### src/rtl/riscv_lsu_pkg.sv
// rtl/riscv_lsu_pkg.sv - shared types and constants for the load/store unit
// Purpose : access-size encodings (shared with the store-data mask stage),
//           LSU FSM state enum, byte-enable lane constants and
//           sign-extension width constants.
// Ports   : none (package).
package riscv_lsu_pkg;

    // Access size select; 2'b11 is not a legal encoding and is handled as a word.
    localparam logic [1:0] MASK_B = 2'b00;
    localparam logic [1:0] MASK_H = 2'b01;
    localparam logic [1:0] MASK_X = 2'b10;

    typedef enum logic [1:0] {
        LSU_IDLE = 2'd0,
        LSU_BUS  = 2'd1,
        LSU_DONE = 2'd2
    } lsu_state_e;

    // Byte-enable patterns before shifting onto the addressed lane.
    localparam logic [3:0] BE_BYTE = 4'b0001;
    localparam logic [3:0] BE_HALF = 4'b0011;
    localparam logic [3:0] BE_WORD = 4'b1111;

    // Widths of the narrow load results that get extended.
    localparam int SEXT_B_W = 8;
    localparam int SEXT_H_W = 16;

endpackage

### src/rtl/riscv_lsu_align.sv
// rtl/riscv_lsu_align.sv - combinational byte-lane steering for the LSU
// Purpose : turns access size + address offset into byte enables, places
//           store data on its lane(s), and extracts/extends load data.
// Ports   : size_i     access size (MASK_B/MASK_H/MASK_X, others = word)
//           offset_i   address bits [1:0]
//           unsigned_i load zero-extend (1) / sign-extend (0)
//           wdata_i    store data, value in the low bits
//           rdata_i    raw word read from memory
//           be_o       byte enables for a store
//           wdata_o    lane-aligned store data
//           rdata_o    extended load result
module riscv_lsu_align
    import riscv_lsu_pkg::*;
#(
    parameter int WORD_LENGTH = 32
) (
    input  logic [1:0]             size_i,
    input  logic [1:0]             offset_i,
    input  logic                   unsigned_i,
    input  logic [WORD_LENGTH-1:0] wdata_i,
    input  logic [WORD_LENGTH-1:0] rdata_i,
    output logic [3:0]             be_o,
    output logic [WORD_LENGTH-1:0] wdata_o,
    output logic [WORD_LENGTH-1:0] rdata_o
);

    logic [1:0]             lane;
    logic [WORD_LENGTH-1:0] shifted;
    logic                   fill_b;
    logic                   fill_h;

    // Offset bits below the access size are dropped, so a half uses addr[1]
    // only and a word always sits on lane 0.
    always_comb begin
        lane = 2'd0;
        be_o = BE_WORD;
        case (size_i)
            MASK_B: begin
                lane = offset_i;
                be_o = BE_BYTE << offset_i;
            end
            MASK_H: begin
                lane = {offset_i[1], 1'b0};
                be_o = BE_HALF << {offset_i[1], 1'b0};
            end
            default: begin
                lane = 2'd0;
                be_o = BE_WORD;
            end
        endcase
    end

    assign wdata_o = wdata_i << {lane, 3'b000};
    assign shifted = rdata_i >> {lane, 3'b000};
    assign fill_b  = ~unsigned_i & shifted[SEXT_B_W-1];
    assign fill_h  = ~unsigned_i & shifted[SEXT_H_W-1];

    always_comb begin
        rdata_o = shifted;
        case (size_i)
            MASK_B:  rdata_o = {{(WORD_LENGTH-SEXT_B_W){fill_b}}, shifted[SEXT_B_W-1:0]};
            MASK_H:  rdata_o = {{(WORD_LENGTH-SEXT_H_W){fill_h}}, shifted[SEXT_H_W-1:0]};
            default: rdata_o = shifted;
        endcase
    end

endmodule

### src/rtl/riscv_lsu.sv
// rtl/riscv_lsu.sv - memory-stage load/store unit with req/ack data bus
// Purpose : accepts one access at a time, runs it on the data-memory bus
//           and stalls the pipeline until the access completes.
// Config  : RISCV_MISALIGN_TRAP_EN - when defined, misaligned halves/words
//           finish immediately with lsu_misalign=1 and no bus cycle.
// Ports   : clk, rst (sync, active high)
//           lsu_valid/lsu_we/lsu_size/lsu_unsigned/lsu_addr/lsu_wdata  access in
//           lsu_stall, lsu_done, lsu_rdata, lsu_misalign               access out
//           dmem_req/dmem_we/dmem_addr/dmem_be/dmem_wdata              bus out
//           dmem_ack/dmem_rdata                                        bus in
module riscv_lsu
    import riscv_lsu_pkg::*;
#(
    parameter int WORD_LENGTH = 32
) (
    input  logic                   clk,
    input  logic                   rst,
    input  logic                   lsu_valid,
    input  logic                   lsu_we,
    input  logic [1:0]             lsu_size,
    input  logic                   lsu_unsigned,
    input  logic [WORD_LENGTH-1:0] lsu_addr,
    input  logic [WORD_LENGTH-1:0] lsu_wdata,
    output logic                   lsu_stall,
    output logic                   lsu_done,
    output logic [WORD_LENGTH-1:0] lsu_rdata,
    output logic                   lsu_misalign,
    output logic                   dmem_req,
    output logic                   dmem_we,
    output logic [WORD_LENGTH-1:0] dmem_addr,
    output logic [3:0]             dmem_be,
    output logic [WORD_LENGTH-1:0] dmem_wdata,
    input  logic                   dmem_ack,
    input  logic [WORD_LENGTH-1:0] dmem_rdata
);

    lsu_state_e             state_q;
    logic [1:0]             size_q;
    logic [1:0]             offset_q;
    logic                   unsigned_q;
    logic                   done_q;
    logic                   misalign_q;
    logic [WORD_LENGTH-1:0] rdata_q;
    logic                   req_q;
    logic                   we_q;
    logic [WORD_LENGTH-1:0] addr_q;
    logic [3:0]             be_q;
    logic [WORD_LENGTH-1:0] wdata_q;

    logic [1:0]             al_size;
    logic [1:0]             al_offset;
    logic [3:0]             al_be;
    logic [WORD_LENGTH-1:0] al_wdata;
    logic [WORD_LENGTH-1:0] al_rdata;
    logic                   trap;

    // One steering instance: in IDLE it sees the incoming access (store lane
    // placement is registered at accept), in BUS it sees the latched request
    // (load extraction at ack).
    assign al_size   = (state_q == LSU_IDLE) ? lsu_size      : size_q;
    assign al_offset = (state_q == LSU_IDLE) ? lsu_addr[1:0] : offset_q;

    riscv_lsu_align #(
        .WORD_LENGTH(WORD_LENGTH)
    ) u_align (
        .size_i    (al_size),
        .offset_i  (al_offset),
        .unsigned_i(unsigned_q),
        .wdata_i   (lsu_wdata),
        .rdata_i   (dmem_rdata),
        .be_o      (al_be),
        .wdata_o   (al_wdata),
        .rdata_o   (al_rdata)
    );

`ifdef RISCV_MISALIGN_TRAP_EN
    assign trap = ((lsu_size == MASK_H) && lsu_addr[0]) ||
                  ((lsu_size != MASK_B) && (lsu_size != MASK_H) && (lsu_addr[1:0] != 2'b00));
`else
    assign trap = 1'b0;
`endif

    always_ff @(posedge clk) begin
        if (rst) begin
            state_q    <= LSU_IDLE;
            size_q     <= MASK_B;
            offset_q   <= 2'b00;
            unsigned_q <= 1'b0;
            done_q     <= 1'b0;
            misalign_q <= 1'b0;
            rdata_q    <= '0;
            req_q      <= 1'b0;
            we_q       <= 1'b0;
            addr_q     <= '0;
            be_q       <= 4'b0000;
            wdata_q    <= '0;
        end else begin
            case (state_q)
                LSU_IDLE: begin
                    done_q     <= 1'b0;
                    misalign_q <= 1'b0;
                    rdata_q    <= '0;
                    if (lsu_valid) begin
                        if (trap) begin
                            done_q     <= 1'b1;
                            misalign_q <= 1'b1;
                            state_q    <= LSU_DONE;
                        end else begin
                            size_q     <= lsu_size;
                            offset_q   <= lsu_addr[1:0];
                            unsigned_q <= lsu_unsigned;
                            req_q      <= 1'b1;
                            we_q       <= lsu_we;
                            addr_q     <= {lsu_addr[WORD_LENGTH-1:2], 2'b00};
                            be_q       <= lsu_we ? al_be : BE_WORD;
                            wdata_q    <= lsu_we ? al_wdata : '0;
                            state_q    <= LSU_BUS;
                        end
                    end
                end
                LSU_BUS: begin
                    // Bus outputs are untouched until the ack, so they stay stable.
                    if (dmem_ack) begin
                        req_q   <= 1'b0;
                        we_q    <= 1'b0;
                        rdata_q <= we_q ? '0 : al_rdata;
                        done_q  <= 1'b1;
                        state_q <= LSU_DONE;
                    end
                end
                LSU_DONE: begin
                    done_q     <= 1'b0;
                    misalign_q <= 1'b0;
                    rdata_q    <= '0;
                    state_q    <= LSU_IDLE;
                end
                default: state_q <= LSU_IDLE;
            endcase
        end
    end

    assign lsu_stall    = lsu_valid & ~done_q;
    assign lsu_done     = done_q;
    assign lsu_rdata    = rdata_q;
    assign lsu_misalign = misalign_q;
    assign dmem_req     = req_q;
    assign dmem_we      = we_q;
    assign dmem_addr    = addr_q;
    assign dmem_be      = be_q;
    assign dmem_wdata   = wdata_q;

endmodule

### config.mk
export PLATFORM = asap7
export DESIGN_NAME = riscv_lsu
export DESIGN_NICKNAME = d
export VERILOG_FILES = /design/src/rtl/riscv_lsu_pkg.sv /design/src/rtl/riscv_lsu_align.sv /design/src/rtl/riscv_lsu.sv
export SDC_FILE = /design/constraint.sdc
export NUM_CORES = 1
export LEC_CHECK = 0
export ABC_AREA = 1
export BUFFER_PORTS_ARGS = -buffer_cell BUFx4_ASAP7_75t_R
export CORE_UTILIZATION = 57
export CORNER = BC
export DETAILED_ROUTE_END_ITERATION = 16
export PLACE_DENSITY = 0.87
export SKIP_CTS_REPAIR_TIMING = 1
export SYNTH_ARGS = -nofsm -noshare
export SYNTH_HDL_FRONTEND = slang
export SYNTH_SLANG_ARGS = --single-unit
### constraint.sdc
# times in ps, capacitances in fF
create_clock -name clk -period 580 [get_ports clk]
set_clock_uncertainty 5 [all_clocks]
set_input_delay 87 -clock clk [delete_from_list [all_inputs] [get_ports clk]]
set_output_delay 87 -clock clk [all_outputs]
set_load 1 [all_outputs]
==> key figures, run 1 <==
Die
  – Core Box Area: 150 sq um
  – Die extent in x: 14.4 um
  – Starting Density: 0.581
  – Die area: 206 sq um
  – Die H: 14.4 um
  – Num rows: 45
  – IO Count: 209

Timing
  – Final setup margin: 162 ps
  – Slew @ Worst Pin: 261 ps
  – Final hold vios: 0
  – Setup violations, final: 0
  – Fin Hold WS: 34.3 ps
  – Final Max Slew Viols: 0
  – Slew Limit Headroom: 0.185
  – Maximum clock frequency: 2390 MHz
  – Post-route clock period utilization: 0.721
  – Unrepaired setup endpoints after global routing: no
  – Final TNS setup: 0 ps
  – Period minus WS final: 418 ps

Cells and area
  – Final core utilization: 0.725
  – Fillers: 788
  – Final #Nets: 1008
  – Commonest non-fill, non-tap cells in the layout: 214 x BUFx4, 143 x INVx1, 108 x DFFHQNx1
  – Layout cell share with drive strength beyond 1: 0.397
  – Area Growth Syn to Fin: 24.8%
  – Antenna Cells: 0
  – Leading cell type in the layout, fill and taps excluded: BUFx4

Routing
  – First-pass DRT Iterations: 4
  – Drt drc: 0
  – Vias: 6866
  – Final wirelength: 2.02 mm
  – Vias/cell: 6.89
  – Number of DRC markers in iteration 0: 135
  – Drt wl/cell: 2.02 um
  – Remaining antenna violation count: 0

CTS
  – Max H-tree Level: 3
  – Clk Latency, worst-skew pair: 50 ps
  – TritonCTS Buffers: 9
  – Clk pin slew, worst setup/hold paths: 23 ps
  – CTS sink cnt: 108
  – Clock Root Buffer: BUFx4
  – CTS Buffer Depth: 2
  – CTS tree: done

Hold path
  – Hold Crit Class: register to register
  – WHS Path Cells: 1
  – Origin of the worst min-delay path: size_q[0]
  – Hold EP: size_q[0]

Power and ir drop
  – Static Leak: 66.7 nW
  – Overall Power: 0.000681 W
  – PwrDens: 6270 nW/um^2
  – Worst IR drop on VDD: 1.96 mV

Status
  – Status: complete, no violations

Global route
  – Vias in the first global route: 6698
  – Largest net degree at the start of global routing: 78
  – GR Overflow Total: 0
  – Total global-route track usage: 0.119
  – First-pass GRT wire length: 3.21 mm

Placement
  – # port buffers: 205
  – Routability cong.: 0.577
  – DP Worst Slack: 175 ps
  – Post-DP HPWL: 1.53 mm

Worst setup path
  – Worst EP arrival: 451 ps
  – CP max stage delay: 87 ps
  – Worst path cell trace: NAND2x2 > INVx2 > AOI21x1 > NAND3x1 > NAND3x1 > NAND3x1 > AOI21x1 > OAI21x1 > AOI21x1
  – R2r endpoint: lsu_rdata[20]
  – Reg-to-reg slack, setup: 162 ps
  – Crit Path Category: register to register
  – R2R cell count: 9
  – CP max-delay cell: NAND3x1
  – Type of origin of the critical path: register
  – Worst-path maximum fanout: 29
  – CP Data Required Time: 612 ps
  – FF-to-FF Start: state_q[0]
  – Critical Path End Type: register

Synthesis
  – Number of distinct library cells after synthesis: 27
  – Synthesized cell area: 86.9 sq um
  – Avg Cell Area, Syn: 0.119 sq um
  – Sequential area share after synthesis: 0.362
  – Yosys reg bits: 108
  – Largest cells by area after synthesis: DFFHQNx1 36%, OA21x2 9.5%, AOI21x1 7.5%
  – YS warnings: 1
  – Post-Synthesis Cells: 733
  – Post-synth top area cell: DFFHQNx1
  – Yosys top cell area share: 0.362

Job
  – Max-cap violations: 0
## metal layers
metal,GRT usage,vias to the layer above,wire length (um)
M1,-,2695,-
M2,0.259,3560,704
M3,0.237,492,974
M4,0.0423,119,237
M5,0.0438,0,98
M6,0,0,0
M7,0,-,0
## power by group
group / switching [W] / total, W / leakage [nW] / internal, W
Clock: 0.0000986 / 0.000154 / 1.26 / 0.0000552
Combinational: 0.000108 / 0.000215 / 47.9 / 0.000107
Sequential: 0.00000892 / 0.000312 / 17.6 / 0.000303
## stage by stage
stage / area [sq um] / instances
6_report: 109 / 997
5_1_grt: 109 / 997
4_1_cts: 109 / 997
3_5_place_dp: 107 / 983
3_3_place_gp: 107 / 983
2_1_floorplan: 87.0 / 735
## registers in the layout, summed over array words and instances, names as in the netlist, 2 cells and up
register    flops
dmem_be         4
dmem_addr      30
state_q         2
lsu_rdata      32
size_q          2
offset_q        2
dmem_wdata     32
## worst max-delay path, delay by kind of cell, from the launching register on
family / cells / cell delay [ps]
flops: 1 / 76
compound gates: 4 / 131
simple gates: 4 / 173
buf+inv: 1 / 11
## kinds of logic after synthesis
family,after synthesis,share of synthesized area
buffers and inverters,196,0.119
flip-flops,108,0.362
AO/OA/AOI/OAI,262,0.339
other,1,0.000503
AND/OR/NAND/NOR,166,0.179
## cell usage after synthesis
cell type and number:
AOI21x1 56, AO221x1 7, INVx1 144, TIELOx1 1, DFFHQNx1 108, AND2x2 45
NAND2x1 62, AND3x1 8, AOI221x1 8, NOR2x1 36, NOR3x1 2, INVx4 1
BUFx5 1, AO21x1 45, NAND3x1 8, OAI22x1 7, BUFx2 46, INVx2 1
AO22x1 9, AOI22x1 7, OAI21x1 30, BUFx6f 3, OA211x2 4, AO32x1 8
NOR2x2 2, NAND2x2 3, OA21x2 81
## worst max path at each step
stage                            from            end  slack, ps  depth (start not counted)
after floorplan           lsu_size[1]  lsu_rdata[23]        297                          9
after global placement    lsu_size[1]  lsu_rdata[22]        186                          8
after detailed placement   state_q[0]  lsu_rdata[22]        175                          9
after CTS                  state_q[0]  lsu_rdata[20]        168                          9
after global routing       state_q[0]  lsu_rdata[17]        148                          9
final                      state_q[0]  lsu_rdata[20]        162                          9
## layout make-up
class                      count  area, sq um  area share
sequential                   108         31.5       0.290
tie                            3        0.131     0.00121
clock buffer                  10         1.15      0.0106
inverter                     146         6.46      0.0595
clock inverter                 4        0.423     0.00390
tap                           90         2.62      0.0242
multi-input combinational    428         45.1       0.415
timing repair buffer         208         21.2       0.195
No activity file was read; power rests on OpenSTA's default activity.
==> run 2: changes to the inputs <==
- CORE_UTILIZATION: 57 -> 48
- PLACE_DENSITY: 0.87 -> 0.79
- clock period: 580 -> 360 ps (I/O delays scaled with it)
==> run 2 against run 1 <==
Net effect: final area rose by 1.5%; non-clock buffer count rose by 10; count of clock-buffer cells in the layout rose by 1; maximum frequency rose by 28%.
==> key figures, run 2 (synthesis results as in run 1) <==
Global route
  – Largest net degree at the start of global routing: 62
  – Vias in the first global route: 6325
  – GR Overflow Total: 0
  – First-pass GRT wire length: 3.23 mm
  – Total global-route track usage: 0.104

Power and ir drop
  – Pint: 0.000771 W
  – Seq pwr share: 0.448
  – Power share of the clock group: 0.242
  – PwrDens: 10200 nW/um^2
  – Static Leak: 68.0 nW
  – Sw Pwr: 0.000350 W
  – Comb pwr share: 0.311
  – Net Sw Frac: 0.312
  – Worst IR drop on VDD: 2.86 mV

Cells and area
  – Antenna Cells: 0
  – Area Growth Syn to Fin: 26.7%
  – Reg area: 31.5 sq um
  – Non-filler instance count after layout: 1015
  – Layout cell share with drive strength beyond 1: 0.403
  – Fillers: 966
  – Final #Nets: 1018
  – Commonest non-fill, non-tap cells in the layout: 214 x BUFx4, 143 x INVx1, 108 x DFFHQNx1
  – Area taken by multi-input logic gates: 45.1 sq um
  – Leading cell type in the layout, fill and taps excluded: BUFx4

Timing
  – Final hold vios: 0
  – Period minus WS final: 327 ps
  – Fin Hold WS: 14.9 ps
  – Slew Limit Headroom: 0.587
  – Slew @ Worst Pin: 132 ps
  – Final Max Slew Viols: 0
  – Setup violations, final: 0
  – Final setup margin: 33.4 ps
  – Unrepaired setup endpoints after global routing: no
  – Post-route clock period utilization: 0.907
  – Final TNS setup: 0 ps
  – Maximum clock frequency: 3060 MHz

Placement
  – # port buffers: 205
  – Dpl cells: 1001
  – Routability cong.: 0.586
  – Post-DP HPWL: 1.52 mm
  – DP Worst Slack: 45.5 ps

CTS
  – TritonCTS Buffers: 9
  – CTS sink cnt: 108
  – Clk pin slew, worst setup/hold paths: 25 ps
  – CTS Buffer Depth: 2
  – Max H-tree Level: 3
  – Clock Root Buffer: BUFx4
  – Clk Latency, worst-skew pair: 50 ps
  – CTS tree: done

Worst setup path
  – Worst path cell trace: NAND2x2 > INVx2 > AOI21x1 > NAND3x1 > NAND3x1 > NAND3x1 > AOI21x1 > BUFx3 > OAI21x1 > AOI21x1
  – FF-to-FF Start: state_q[1]
  – Worst-path maximum fanout: 16
  – WP buf/inv: 2
  – CP max stage delay: 73 ps
  – Worst path depth: 10
  – Reg-to-reg slack, setup: 33 ps
  – CP Data Required Time: 392 ps
  – Type of origin of the critical path: register
  – Worst EP arrival: 358 ps
  – Top cell family by delay on the critical path: simple AND/OR/NAND/NOR gates
  – R2r endpoint: lsu_rdata[16]
  – R2R cell count: 10
  – Worst setup endpoint: lsu_rdata[16]
  – CP max-delay cell: DFFHQNx1
  – Worst Setup SP: state_q[1]
  – Crit Path Category: register to register
  – Critical Path End Type: register

Hold path
  – Hold Crit Class: input pin to register

Routing
  – Drt drc: 0
  – Vias: 6778
  – Drt wl/cell: 2.02 um
  – M4 Wirelength: 242 um
  – Highest routed metal layer: M5
  – M3 WL: 903 um
  – Vias/cell: 6.68
  – Final wirelength: 2.05 mm
  – Remaining antenna violation count: 0
  – First-pass DRT Iterations: 4
  – Number of DRC markers in iteration 0: 168
  – DRT M2 WL: 782 um

Job
  – Max-cap violations: 0

Die
  – Die extent in x: 15.5 um
  – Die area: 239 sq um
  – Starting Density: 0.491
  – Num rows: 49
  – IO Count: 209
  – Core Box Area: 177 sq um
  – Die H: 15.5 um

Status
  – Status: complete, no violations
run 2: changes by cell type in the layout (fill, tap and decap cells not counted), sizes merged:
cell | before | now
BUF | 218 | 229
CKINVDC | 0 | 1
INV | 150 | 148
run 2: layer usage:
| layer | vias up | GRT usage |
|---|---|---|
| M7 | - | 0 |
| M6 | 0 | 0 |
| M5 | 0 | 0.0425 |
| M4 | 121 | 0.0432 |
| M3 | 442 | 0.188 |
| M2 | 3500 | 0.238 |
| M1 | 2715 | - |
run 2: layout make-up:
class,instances,area share
tap,98,0.0259
clock buffer,11,0.0130
inverter,146,0.0586
sequential,108,0.286
clock inverter,3,0.00516
tie,3,0.00119
timing repair buffer,218,0.201
multi-input combinational,428,0.409
run 2: power by group through the flow:
stage	registers (W)	clock network, W	logic [W]
global route	0.000503	0.000285	0.000363
global placement	0.000520	0	0.000347
CTS	0.000502	0.000273	0.000349
detailed placement	0.000520	0	0.000348
finish	0.000502	0.000271	0.000348
floorplan	0.000517	0	0.000242
run 2: how the worst min path moves through the flow:
stage	start	end	slack [ps]	cells past startpoint
global route	lsu_addr[6]	dmem_addr[6]	11	2
floorplan	size_q[0]	size_q[0]	31	1
detailed placement	size_q[0]	size_q[0]	33	1
finish	lsu_addr[8]	dmem_addr[8]	15	2
CTS	lsu_addr[7]	dmem_addr[7]	14	2
global placement	size_q[0]	size_q[0]	33	1
run 2: per-stage QoR:
stage	total power [W]	instance area [sq um]	utilization
after floorplan	0.000759	87.0	-
after detailed placement	0.000868	108	0.611
final	0.00112	110	0.622
after global placement	0.000867	108	0.611
after global routing	0.00115	110	0.622
after CTS	0.00112	110	0.622
==> run 3: changes to the inputs <==
- BUFFER_PORTS_ARGS: -buffer_cell BUFx4_ASAP7_75t_R -> not set
- CORE_UTILIZATION: 48 -> 59
- CTS_BUF_LIST: not set -> BUFx4_ASAP7_75t_R
- DONT_BUFFER_PORTS: not set -> 1
- PLACE_DENSITY: 0.79 -> 0.8
==> run 3 against run 2 <==
Net effect: final cell count shrank 18%; first-iteration DRC count is 36% lower; global-route usage grew 0.92 points; maximum frequency down 0.69%; routed wire length decreased by 6.8%; die area fell by 16%; final area shrank 18%; highest routed layer unchanged.
==> key figures, run 3 (synthesis results as in run 1) <==
Status
  – Status: complete, no violations

Die
  – IO Count: 209
  – Num rows: 44
  – Core Box Area: 144 sq um
  – Starting Density: 0.605
  – Die extent in x: 14.1 um
  – Die H: 14.1 um
  – Die area: 200 sq um

Worst setup path
  – Reg-to-reg slack, setup: 31 ps
  – Critical Path End Type: register
  – Type of origin of the critical path: register
  – CP max stage delay: 73 ps
  – FF-to-FF Start: state_q[1]
  – Worst-path maximum fanout: 45
  – CP Data Required Time: 395 ps
  – Most used cell, CP: AO21x1
  – Worst path depth: 8
  – CP max-delay cell: DFFHQNx1
  – Worst EP arrival: 364 ps
  – R2R cell count: 8
  – Crit Path Category: register to register
  – Top cell family by delay on the critical path: compound AO/OA/AOI/OAI gates
  – Worst setup endpoint: dmem_wdata[23]
  – R2r endpoint: dmem_wdata[23]
  – WP buf/inv: 2
  – Worst Setup SP: state_q[1]
  – Worst path cell trace: NAND2x2 > INVx2 > AOI21x1 > NAND3x1 > BUFx3 > AO21x1 > AO21x1 > AOI221x1

CTS
  – CTS Buffer Depth: 2
  – CTS tree: done
  – CTS sink cnt: 108
  – Clock Root Buffer: BUFx4
  – TritonCTS Buffers: 9
  – Clk pin slew, worst setup/hold paths: 23 ps
  – Clk Latency, worst-skew pair: 51 ps
  – Max H-tree Level: 3

Timing
  – Maximum clock frequency: 3040 MHz
  – Final hold vios: 0
  – Setup violations, final: 0
  – Post-route clock period utilization: 0.913
  – Slew @ Worst Pin: 187 ps
  – Period minus WS final: 329 ps
  – Final Max Slew Viols: 0
  – Final TNS setup: 0 ps
  – Slew Limit Headroom: 0.415
  – Unrepaired setup endpoints after global routing: no

Cells and area
  – Layout cell share with drive strength beyond 1: 0.268
  – Final #Nets: 846
  – Non-filler instance count after layout: 835
  – Leading cell type in the layout, fill and taps excluded: INVx1
  – Commonest non-fill, non-tap cells in the layout: 143 x INVx1, 108 x DFFHQNx1, 81 x OA21x2
  – Antenna Cells: 0
  – Area Growth Syn to Fin: 4.41%
  – Final instance area: 90.8 sq um

Routing
  – Remaining antenna violation count: 0
  – First-pass DRT Iterations: 4
  – Vias/cell: 7.37
  – Vias: 6155
  – Drt drc: 0
  – Number of DRC markers in iteration 0: 108
  – Final wirelength: 1.91 mm
  – Drt wl/cell: 2.29 um

Power and ir drop
  – Worst IR drop on VDD: 2.85 mV
  – Static Leak: 51.9 nW
  – PwrDens: 11000 nW/um^2

Placement
  – DP Area: 86.9 sq um
  – # port buffers: 0
  – Dpl cells: 785
  – Routability cong.: 0.563
  – Post-DP HPWL: 1.39 mm

Global route
  – Largest net degree at the start of global routing: 54
  – Total global-route track usage: 0.113
  – First-pass GRT wire length: 2.85 mm
  – GR Overflow Total: 0
  – Vias in the first global route: 5634

Job
  – Max-cap violations: 0

Hold path
  – Hold Crit Class: input pin to register
  – Origin of the worst min-delay path: lsu_we
## run 3: worst register-to-register path, stage delays in order (launching register included)
cell      delay, ps
DFFHQNx1         73
NAND2x2          27
INVx2            10
AOI21x1          41
NAND3x1          31
BUFx3            45
AO21x1           59
AO21x1           17
AOI221x1         12
## run 3: area by class of cell
class | instances | area [sq um]
Clock buffer | 9 | 0.919
Multi-Input combinational cell | 428 | 45.1
Timing Repair Buffer | 46 | 3.65
Sequential cell | 108 | 31.5
Tie cell | 3 | 0.131
Clock inverter | 7 | 0.510
Tap cell | 88 | 2.57
Inverter | 146 | 6.46
Fill cell | 739 | 52.9
## run 3: power by group
group | total [W] | internal [W] | switching (W)
Sequential | 0.000502 | 0.000488 | 0.0000135
Combinational | 0.000266 | 0.000108 | 0.000159
Clock | 0.000226 | 0.0000699 | 0.000156
Total | 0.000994 | 0.000666 | 0.000329
## run 3: worst min path at each step
stage	end	cells past startpoint
after floorplan	size_q[0]	1
after CTS	lsu_rdata[1]	1
final	dmem_we	1
after global placement	size_q[0]	1
after global routing	dmem_we	1
after detailed placement	size_q[0]	1
## run 3: per-layer routing
metal,track usage,routed length (um)
M7,0,0
M6,0,0
M5,0.0439,121
M4,0.0693,298
M3,0.223,900
M2,0.220,589
## run 3: per-stage QoR
step           setup WS [ps]  power, W  hold slack (ps)   util
2_1_floorplan           85.2  0.000759             31.2      -
3_3_place_gp            50.5  0.000767             33.0  0.605
3_5_place_dp            43.8  0.000771             32.8  0.605
4_1_cts                 44.8  0.000981            -8.97  0.614
5_1_grt                 28.2   0.00102             1.60  0.632
6_report                31.2  0.000994             5.59  0.632
